`config.mk`:
```
export PLATFORM = asap7
export DESIGN_NAME = mdu_iterative
export DESIGN_NICKNAME = d
export VERILOG_FILES = /design/src/rtl/mdu_iterative.sv
export SDC_FILE = /design/constraint.sdc
export NUM_CORES = 1
export LEC_CHECK = 0
export ABC_AREA = 1
export BUFFER_PORTS_ARGS = -buffer_cell BUFx2_ASAP7_75t_R
export CAP_MARGIN = 0
export CORE_ASPECT_RATIO = 0.6
export CORE_MARGIN = 1
export CORE_UTILIZATION = 45
export CORNER = TC
export CTS_CLUSTER_SIZE = 25
export DETAILED_ROUTE_END_ITERATION = 10
export SYNTH_ARGS = -nofsm -noshare
export SYNTH_HDL_FRONTEND = slang
export SYNTH_SLANG_ARGS = --single-unit
export TNS_END_PERCENT = 10
```
`constraint.sdc`:
```
# times in ps, capacitances in fF
create_clock -name clk -period 560 [get_ports clk]
set_input_delay 112 -clock clk [delete_from_list [all_inputs] [get_ports clk]]
set_output_delay 112 -clock clk [all_outputs]
set_load 2 [all_outputs]
```
`src/rtl/mdu_iterative.sv`:
```
// Iterative RV32M/RV64M multiply/divide unit for the EX stage.
// Radix-2 shift-add multiply and restoring divide on a shared 2*XLEN+1 accumulator.
module mdu_iterative #(
    parameter int unsigned XLEN  = 32,
    parameter int unsigned CNT_W = $clog2(XLEN) + 1
) (
    input  logic            clk,
    input  logic            reset,
    input  logic            start,
    input  logic [6:0]      op,
    input  logic [2:0]      funct3,
    input  logic [6:0]      funct7,
    input  logic [XLEN-1:0] rs1,
    input  logic [XLEN-1:0] rs2,
    input  logic            flush,
    output logic            is_mext,
    output logic            stall_req,
    output logic            busy,
    output logic            done,
    output logic [XLEN-1:0] result
);

    typedef enum logic [1:0] {
        S_IDLE,
        S_CALC,
        S_FIN,
        S_DONE
    } state_t;

    localparam logic [6:0]       OP_REG   = 7'b0110011;
    localparam logic [6:0]       F7_MEXT  = 7'b0000001;
    localparam logic [CNT_W-1:0] CNT_LAST = CNT_W'(XLEN - 1);
    localparam logic [CNT_W-1:0] CNT_ONE  = CNT_W'(1);
    localparam logic [XLEN-1:0]  MOST_NEG = {1'b1, {(XLEN-1){1'b0}}};

    state_t              state_q, state_d;
    logic [CNT_W-1:0]    cnt_q, cnt_d;
    logic [2*XLEN:0]     acc_q, acc_d;
    logic [XLEN-1:0]     opnd_q, opnd_d;
    logic [2:0]          f3_q, f3_d;
    logic                sa_q, sa_d;
    logic                sb_q, sb_d;
    logic [XLEN-1:0]     result_q, result_d;
    logic                busy_q, busy_d;
    logic                done_q, done_d;

    logic                accept;
    logic                a_signed, b_signed;
    logic                sgn_a, sgn_b;
    logic [XLEN-1:0]     mag_a, mag_b;
    logic                div_zero, div_ovf;

    logic [XLEN:0]       mul_sum;
    logic [2*XLEN:0]     mul_next;
    logic [2*XLEN:0]     div_shift;
    logic [XLEN:0]       div_trial;
    logic [2*XLEN:0]     div_next;

    logic [2*XLEN-1:0]   prod, prod_s;
    logic [XLEN-1:0]     quot_s, rem_s;
    logic [XLEN-1:0]     fin_result;

    assign is_mext   = (op == OP_REG) && (funct7 == F7_MEXT);
    assign accept    = start && is_mext && (state_q == S_IDLE) && !flush;
    assign stall_req = (start && is_mext && (state_q == S_IDLE))
                     || (state_q == S_CALC) || (state_q == S_FIN);

    assign busy   = busy_q;
    assign done   = done_q;
    assign result = result_q;

    // Operand decode: MULH, MULHSU (rs1 only), DIV and REM treat operands as signed.
    always_comb begin
        a_signed = (funct3 == 3'b001) || (funct3 == 3'b010)
                || (funct3 == 3'b100) || (funct3 == 3'b110);
        b_signed = (funct3 == 3'b001) || (funct3 == 3'b100) || (funct3 == 3'b110);
        sgn_a    = a_signed && rs1[XLEN-1];
        sgn_b    = b_signed && rs2[XLEN-1];
        mag_a    = sgn_a ? -rs1 : rs1;
        mag_b    = sgn_b ? -rs2 : rs2;
        div_zero = funct3[2] && (rs2 == '0);
        div_ovf  = funct3[2] && !funct3[0] && (rs1 == MOST_NEG) && (rs2 == '1);
    end

    // One radix-2 step of each algorithm; the divide remainder never needs bit 2*XLEN.
    always_comb begin
        mul_sum   = {1'b0, acc_q[2*XLEN-1:XLEN]} + {1'b0, opnd_q};
        mul_next  = acc_q[0] ? {1'b0, mul_sum, acc_q[XLEN-1:1]}
                             : {1'b0, acc_q[2*XLEN:1]};
        div_shift = {acc_q[2*XLEN-1:0], 1'b0};
        div_trial = div_shift[2*XLEN:XLEN] - {1'b0, opnd_q};
        div_next  = div_trial[XLEN] ? div_shift
                                    : {div_trial, div_shift[XLEN-1:1], 1'b1};
    end

    always_comb begin
        prod   = acc_q[2*XLEN-1:0];
        prod_s = (sa_q ^ sb_q) ? -prod : prod;
        quot_s = (sa_q ^ sb_q) ? -acc_q[XLEN-1:0] : acc_q[XLEN-1:0];
        rem_s  = sa_q ? -acc_q[2*XLEN-1:XLEN] : acc_q[2*XLEN-1:XLEN];
        case (f3_q[2:1])
            2'b00:   fin_result = f3_q[0] ? prod_s[2*XLEN-1:XLEN] : prod_s[XLEN-1:0];
            2'b01:   fin_result = prod_s[2*XLEN-1:XLEN];
            2'b10:   fin_result = quot_s;
            default: fin_result = rem_s;
        endcase
    end

    always_comb begin
        state_d  = state_q;
        cnt_d    = cnt_q;
        acc_d    = acc_q;
        opnd_d   = opnd_q;
        f3_d     = f3_q;
        sa_d     = sa_q;
        sb_d     = sb_q;
        result_d = result_q;
        done_d   = 1'b0;

        unique case (state_q)
            S_IDLE: begin
                if (accept) begin
                    f3_d  = funct3;
                    sa_d  = sgn_a;
                    sb_d  = sgn_b;
                    cnt_d = '0;
                    if (div_zero) begin
                        result_d = funct3[1] ? rs1 : '1;
                        done_d   = 1'b1;
                        state_d  = S_DONE;
                    end else if (div_ovf) begin
                        result_d = funct3[1] ? '0 : rs1;
                        done_d   = 1'b1;
                        state_d  = S_DONE;
                    end else begin
                        state_d = S_CALC;
                        if (funct3[2]) begin
                            acc_d  = {{(XLEN+1){1'b0}}, mag_a};
                            opnd_d = mag_b;
                        end else begin
                            acc_d  = {{(XLEN+1){1'b0}}, mag_b};
                            opnd_d = mag_a;
                        end
                    end
                end
            end
            S_CALC: begin
                acc_d = f3_q[2] ? div_next : mul_next;
                cnt_d = cnt_q + CNT_ONE;
                if (cnt_q == CNT_LAST) begin
                    state_d = S_FIN;
                end
            end
            S_FIN: begin
                result_d = fin_result;
                done_d   = 1'b1;
                state_d  = S_DONE;
            end
            S_DONE: begin
                state_d = S_IDLE;
            end
            default: begin
                state_d = S_IDLE;
            end
        endcase

        if (flush && (state_q != S_IDLE)) begin
            state_d  = S_IDLE;
            done_d   = 1'b0;
            result_d = result_q;
        end

        busy_d = (state_d == S_CALC) || (state_d == S_FIN);
    end

    always_ff @(posedge clk) begin
        if (reset) begin
            state_q  <= S_IDLE;
            cnt_q    <= '0;
            acc_q    <= '0;
            opnd_q   <= '0;
            f3_q     <= '0;
            sa_q     <= 1'b0;
            sb_q     <= 1'b0;
            result_q <= '0;
            busy_q   <= 1'b0;
            done_q   <= 1'b0;
        end else begin
            state_q  <= state_d;
            cnt_q    <= cnt_d;
            acc_q    <= acc_d;
            opnd_q   <= opnd_d;
            f3_q     <= f3_d;
            sa_q     <= sa_d;
            sb_q     <= sb_d;
            result_q <= result_d;
            busy_q   <= busy_d;
            done_q   <= done_d;
        end
    end

endmodule

```
==> qor.yml, run 1 <==
status: "finished, violations left"
violations: "max-slew violations"
p_int_uw: 635
yosys.cell_types.count: 44
die_y_um: 22.6
clk_pin_slew_ps: 15
finalWirelength_um: 10300
fin_nets: 3076
postSynthCellCount: 2976
seq_power_share: 0.343
core_um2: 693
fin_util: 0.477
dr.pass1.iters: 4
leakage_nw: 354
min_period_ps: 519
avgSynthCellArea_um2: 0.107
min_path_cells: 1
r2r_cells: 14
htreeDepth: 4
critPathArrivalTime_ps: 580
port_buffers: 120
grt_start_max_net_pins: 85
placed_cells: 3158
overflow: 0
powerDensity_nw_per_um2: 2700
p_sw_frac: 0.287
drv_slew: 31
syn_area_um2: 317
drt_iter0_markers: 516
timing.final.crit_share: 0.927
via_count: 27145
start_util: 0.457
worst_hold_path_type: "reg -> reg"
synth_seq_cells: 144
ios: 121
p_switching_uw: 256
tightest_slew_ps: 332
grt_pass1_wl_um: 14500
synth_nets: 3063
post-synth-top-area-cell: "AOI21x1"
ant_nets: 0
synthTopCellsByArea: "AOI21x1, DFFHQNx1, NAND2x1"
crit_path_end_kind: "flop"
route.m4.wl_um: 2050
worstPathRequired_ps: 621
fp.dieW_um: 36.3
cts_hold_buf: 0
area_growth_syn_to_layout_pct: 4.34
grt_pass1_vias: 22828
clk_latency_ps: 87
post_cts.repair.setup_buffers: 0
skew_ps: 11.7
drt-vias-per-instance: 8.51
drcViolationCount: 0
final.setup.tns_ps: 0
hp-start: "sb_q"
report.final.hold_viol_count: 0
max_slew_margin: -0.0372
cts_sinks: 144
r2r_start: "opnd_q[1]"
m2_length_um: 4270
yosysWarnings: 1
multiInputGateArea_um2: 244
irDropWorstVdd_mv: 2.21
rsz0062_at_grt: "false"
fill_cells: 3700
route.m3.wl_um: 3860
whs_endpoint: "sb_q"
dp_hpwl_um: 8580
root_buffer: "BUFx8"
synth_top_area_share: 0.133
yosysSeqAreaShare: 0.132
timing.max_cap.violations: 0
numCtsBuffers: 17
startpoint_type: "flop"
antenna_cells: 0
worstSetupPathType: "reg -> reg"
cts_max_path_buffers: 2
cts_tree: "built"
clkPwrFrac: 0.498
cts_resized: 0
final_cells: 3190
setup_violations: 0
die_area_um2: 818
seqCellArea_um2: 42.0
rr_endpoint: "acc_q[58]"
worst-r2r-setup-slack_ps: 41
routabilityCongestion: 0.670
grt_usage: 0.148
max_freq_mhz: 1930
num_rows: 75
crit_path_start: "opnd_q[1]"
comb_power_share: 0.159
synth_ff_type: "DFFHQNx1"
crit_fanout: 22
final_layout_size_suffix_gt1_frac: 0.250
avgRoutedWirePerCell_um: 3.24
async_flop_share: 0
[metrics by stage]
step | setup slack (ps) | instance area (µm²) | hold slack, ps | power [mW]
5_1_grt | 21.6 | 331 | 57.5 | 0.906
3_5_place_dp | 60.8 | 322 | 55.8 | 0.454
4_1_cts | 55.7 | 331 | 55.8 | 0.889
6_report | 40.9 | 331 | 55.8 | 0.892
2_1_floorplan | 135 | 317 | 53.4 | 0.421
3_3_place_gp | 65.5 | 322 | 55.8 | 0.454
[placed cells by master, fill, tap and decap left out, types with 25 or more instances in the layout]
cell / n
AND4x1: 36
AOI21x1: 362
AND3x1: 70
OR3x1: 32
OA21x2: 126
DFFHQNx1: 143
NOR2x1: 302
XNOR2x2: 51
NAND3x1: 30
NAND2x1: 397
AND2x2: 113
OAI21x1: 213
INVx1: 345
BUFx2: 119
AO22x1: 25
XOR2x2: 168
BUFx3: 58
AO21x1: 248
[layout make-up]
| type | instances | share of cell area |
|---|---|---|
| flip-flops and latches | 144 | 0.127 |
| clock buffers | 21 | 0.0202 |
| multi-input cells | 2290 | 0.738 |
| well taps | 188 | 0.0166 |
| clock inverters | 11 | 0.00688 |
| inverters | 354 | 0.0473 |
| repair buffers | 182 | 0.0439 |
[worst max-delay path, cell delays in order, from the launching register on]
cell	delay [ps]
DFFHQNx1	76
INVx1	48
FAx1	50
INVx1	26
NOR2x1	17
OAI21x1	15
OAI21x1	27
NAND2x1	23
AOI21x1	18
OAI21x1	21
NAND2x2	75
NAND2x1	26
AOI21x1	19
OAI21x1	14
AOI21x1	17
[power groups by stage]
stage / clock, mW / combinational, mW / sequential, mW
5_1_grt: 0.455 / 0.146 / 0.306
3_5_place_dp: 0 / 0.139 / 0.315
3_3_place_gp: 0 / 0.139 / 0.315
6_report: 0.444 / 0.142 / 0.306
4_1_cts: 0.443 / 0.139 / 0.306
2_1_floorplan: 0 / 0.105 / 0.315
[logic make-up after synthesis]
group | after synthesis | synth area share
AOI/OAI and AO/OA | 1012 | 0.348
and+or+nand+nor | 1037 | 0.302
buffers and inverters | 542 | 0.0974
DFF | 144 | 0.132
adders and majority gates | 21 | 0.00915
xor gates and xnor gates | 220 | 0.111
[sequential cells by signal (all words and copies together) (netlist names)]
signal	cells
result	32
acc_q	65
busy	1
sb_q	1
state_q	2
f3_q	3
opnd_q	32
cnt_q	6
done	1
sa_q	1
[layer usage]
layer / up-vias / part of all wire / track usage
M7: - / 0 / 0
M1: 9753 / - / -
M4: 159 / 0.20 / 0.0994
M2: 14932 / 0.41 / 0.396
M5: 14 / 0.011 / 0.0130
M6: 0 / 0.0020 / 0.00181
M3: 2287 / 0.37 / 0.225
[cell usage after synthesis, types with 25 or more instances]
| cell type | n |
|---|---|
| DFFHQNx1 | 144 |
| AO21x1 | 248 |
| AND3x1 | 70 |
| NOR2x1 | 302 |
| XNOR2x2 | 51 |
| OAI21x1 | 213 |
| OR3x1 | 32 |
| INVx1 | 347 |
| XOR2x2 | 168 |
| NAND3x1 | 30 |
| AND4x1 | 36 |
| BUFx3 | 30 |
| BUFx2 | 137 |
| NAND2x1 | 397 |
| AO22x1 | 25 |
| AND2x2 | 113 |
| AOI21x1 | 362 |
| OA21x2 | 126 |
[how the worst max path moves through the flow]
stage | to | slack, ps | cells after the start
4_1_cts | acc_q[56] | 56 | 13
6_report | acc_q[58] | 41 | 14
2_1_floorplan | acc_q[12] | 135 | 15
5_1_grt | acc_q[60] | 22 | 14
3_3_place_gp | opnd_q[28] | 65 | 14
3_5_place_dp | opnd_q[26] | 61 | 14
(Power assumes the default switching activity.)
==> run 2: changes to the inputs <==
--- a/config.mk
+++ b/config.mk
@@ -8,12 +8,12 @@
 export ABC_AREA = 1
 export BUFFER_PORTS_ARGS = -buffer_cell BUFx2_ASAP7_75t_R
 export CAP_MARGIN = 0
-export CORE_ASPECT_RATIO = 0.6
 export CORE_MARGIN = 1
 export CORE_UTILIZATION = 45
 export CORNER = TC
 export CTS_CLUSTER_SIZE = 25
 export DETAILED_ROUTE_END_ITERATION = 10
+export REMOVE_ABC_BUFFERS = 1
 export SYNTH_ARGS = -nofsm -noshare
 export SYNTH_HDL_FRONTEND = slang
 export SYNTH_SLANG_ARGS = --single-unit
==> qor.yml, run 2 (synthesized netlist as in run 1, its figures left out) <==
status: "finished clean"
path_common_cell: "OAI21x1"
cts_sinks: 144
irDropWorstVdd_mv: 1.87
drt_iter0_markers: 397
post_cts.repair.setup_buffers: 0
crit_path_end_kind: "flop"
cp_cell_sequence: "INVx1 -> FAx1 -> INVx1 -> NOR2x1 -> OAI21x1 -> OAI21x1 -> NAND2x1 -> AOI21x1 -> OAI21x1 -> NAND2x2 -> NAND2x1 -> AOI21x1 -> OAI21x1 -> AOI21x1"
report.final.hold_viol_count: 0
setup_slack_ps: 47.7
leakage_nw: 355
rsz0062_at_grt: "false"
max_freq_mhz: 1950
min_period_ps: 512
start_util: 0.452
multiInputGateArea_um2: 244
core_um2: 702
top_register: "acc_q"
clk_pin_slew_ps: 14
path_delay_family: "simple AND/OR/NAND/NOR gates"
cts_max_path_buffers: 2
worst_hold_path_type: "reg -> reg"
cp_slowest_cell: "DFFHQNx1"
drcViolationCount: 0
final_common_cell: "NAND2x1"
tightest_slew_ps: 245
cts_hold_buf: 0
cts_tree: "built"
timing.max_cap.violations: 0
worst-r2r-setup-slack_ps: 48
grt_pass1_wl_um: 13500
powerDensity_nw_per_um2: 2550
avgRoutedWirePerCell_um: 2.84
clk_latency_ps: 87
final_cell_mix: "NAND2x1, AOI21x1, INVx1"
fill_cells: 3833
finalPower_uw: 850
whs_endpoint: "sb_q"
antenna_cells: 0
finalWirelength_um: 9230
worst-path-buf-inv: 2
htreeDepth: 4
num_rows: 98
crit_path_max_incr_delay_ps: 76
routabilityCongestion: 0.647
die_y_um: 28.5
seqCellArea_um2: 42.0
worstSetupPathType: "reg -> reg"
fp.dieW_um: 28.5
critPathArrivalTime_ps: 573
dp_hpwl_um: 7630
dpl_worst_slack_ps: 22.1
min_path_cells: 1
die_area_um2: 815
skew_ps: 11.7
worstPathRequired_ps: 620
largest_reg_flops: 65
port_buffers: 120
root_buffer: "BUFx8"
grt_usage: 0.134
final_layout_size_suffix_gt1_frac: 0.251
cts_resized: 0
startpoint_type: "flop"
ios: 121
area_growth_syn_to_layout_pct: 5.07
crit_fanout: 22
grt_start_max_net_pins: 84
rr_endpoint: "acc_q[60]"
grt_pass1_vias: 23268
overflow: 0
max_slew_margin: 0.233
r2r_start: "opnd_q[1]"
fin_nets: 3079
ant_nets: 0
setup_violations: 0
via_count: 25918
r2r_cells: 14
hp-start: "sb_q"
dr.pass1.iters: 4
timing.final.crit_share: 0.915
drt-vias-per-instance: 7.97
drv_slew: 0
numCtsBuffers: 17
run 2: changes by cell type in the layout (fill, tap and decap cells not counted):
cell and delta:
INVx5 -2, INVx3 +1, BUFx6f +5, CKINVDCx5p33 +2, BUFx24 -2, INVx8 +1, BUFx2 -1, CKINVDCx6p67 +1
BUFx3 -2
run 2: cell type report:
cell class / count / area share
Clock buffer: 18 / 0.0172
Multi-Input combinational cell: 2290 / 0.733
Sequential cell: 144 / 0.126
Tap cell: 246 / 0.0215
Timing Repair Buffer: 185 / 0.0452
Clock inverter: 14 / 0.00985
Inverter: 354 / 0.0470
run 2: worst max path at each step:
| stage | start | end | depth (start not counted) |
|---|---|---|---|
| 5_1_grt | opnd_q[1] | acc_q[60] | 14 |
| 3_5_place_dp | rs2[0] | acc_q[31] | 13 |
| 6_report | opnd_q[1] | acc_q[60] | 14 |
| 3_3_place_gp | rs2[0] | acc_q[31] | 13 |
| 2_1_floorplan | rs2[4] | acc_q[31] | 12 |
| 4_1_cts | opnd_q[1] | acc_q[60] | 14 |
run 2: worst reg2reg max path, stage by stage (launching register included):
cell	delay [ps]
DFFHQNx1	76
INVx1	49
FAx1	53
INVx1	27
NOR2x1	17
OAI21x1	17
OAI21x1	28
NAND2x1	24
AOI21x1	18
OAI21x1	21
NAND2x2	69
NAND2x1	39
AOI21x1	18
OAI21x1	15
AOI21x1	17
run 2: metrics by stage:
step	instances	utilization	TNS (ps)	hold WS, ps	instance area (µm²)
floorplan	2788	-	-5377	53.4	302
global placement	3219	0.462	0	56.7	324
detailed placement	3219	0.462	0	57.4	324
CTS	3251	0.475	0	56.7	333
global route	3251	0.475	0	58.3	333
finish	3251	0.475	0	59.3	333
run 2: report_power, final:
part | switching [mW] | leakage, nW | internal (mW) | total, mW
combinational | 0.0757 | 312 | 0.0585 | 0.135
sequential | 0.0000112 | 31.5 | 0.306 | 0.306
clock | 0.172 | 11.2 | 0.237 | 0.409
run 2: metal layers:
| layer | share of wire | vias to the layer above | wire length (µm) | global-route usage |
|---|---|---|---|---|
| M7 | 0 | - | 0 | 0 |
| M6 | 0 | 0 | 0 | 0 |
| M5 | 0.027 | 0 | 250 | 0.0294 |
| M3 | 0.50 | 1607 | 4620 | 0.281 |
| M4 | 0.096 | 169 | 889 | 0.0312 |
| M2 | 0.38 | 14382 | 3470 | 0.306 |
| M1 | - | 9760 | - | - |
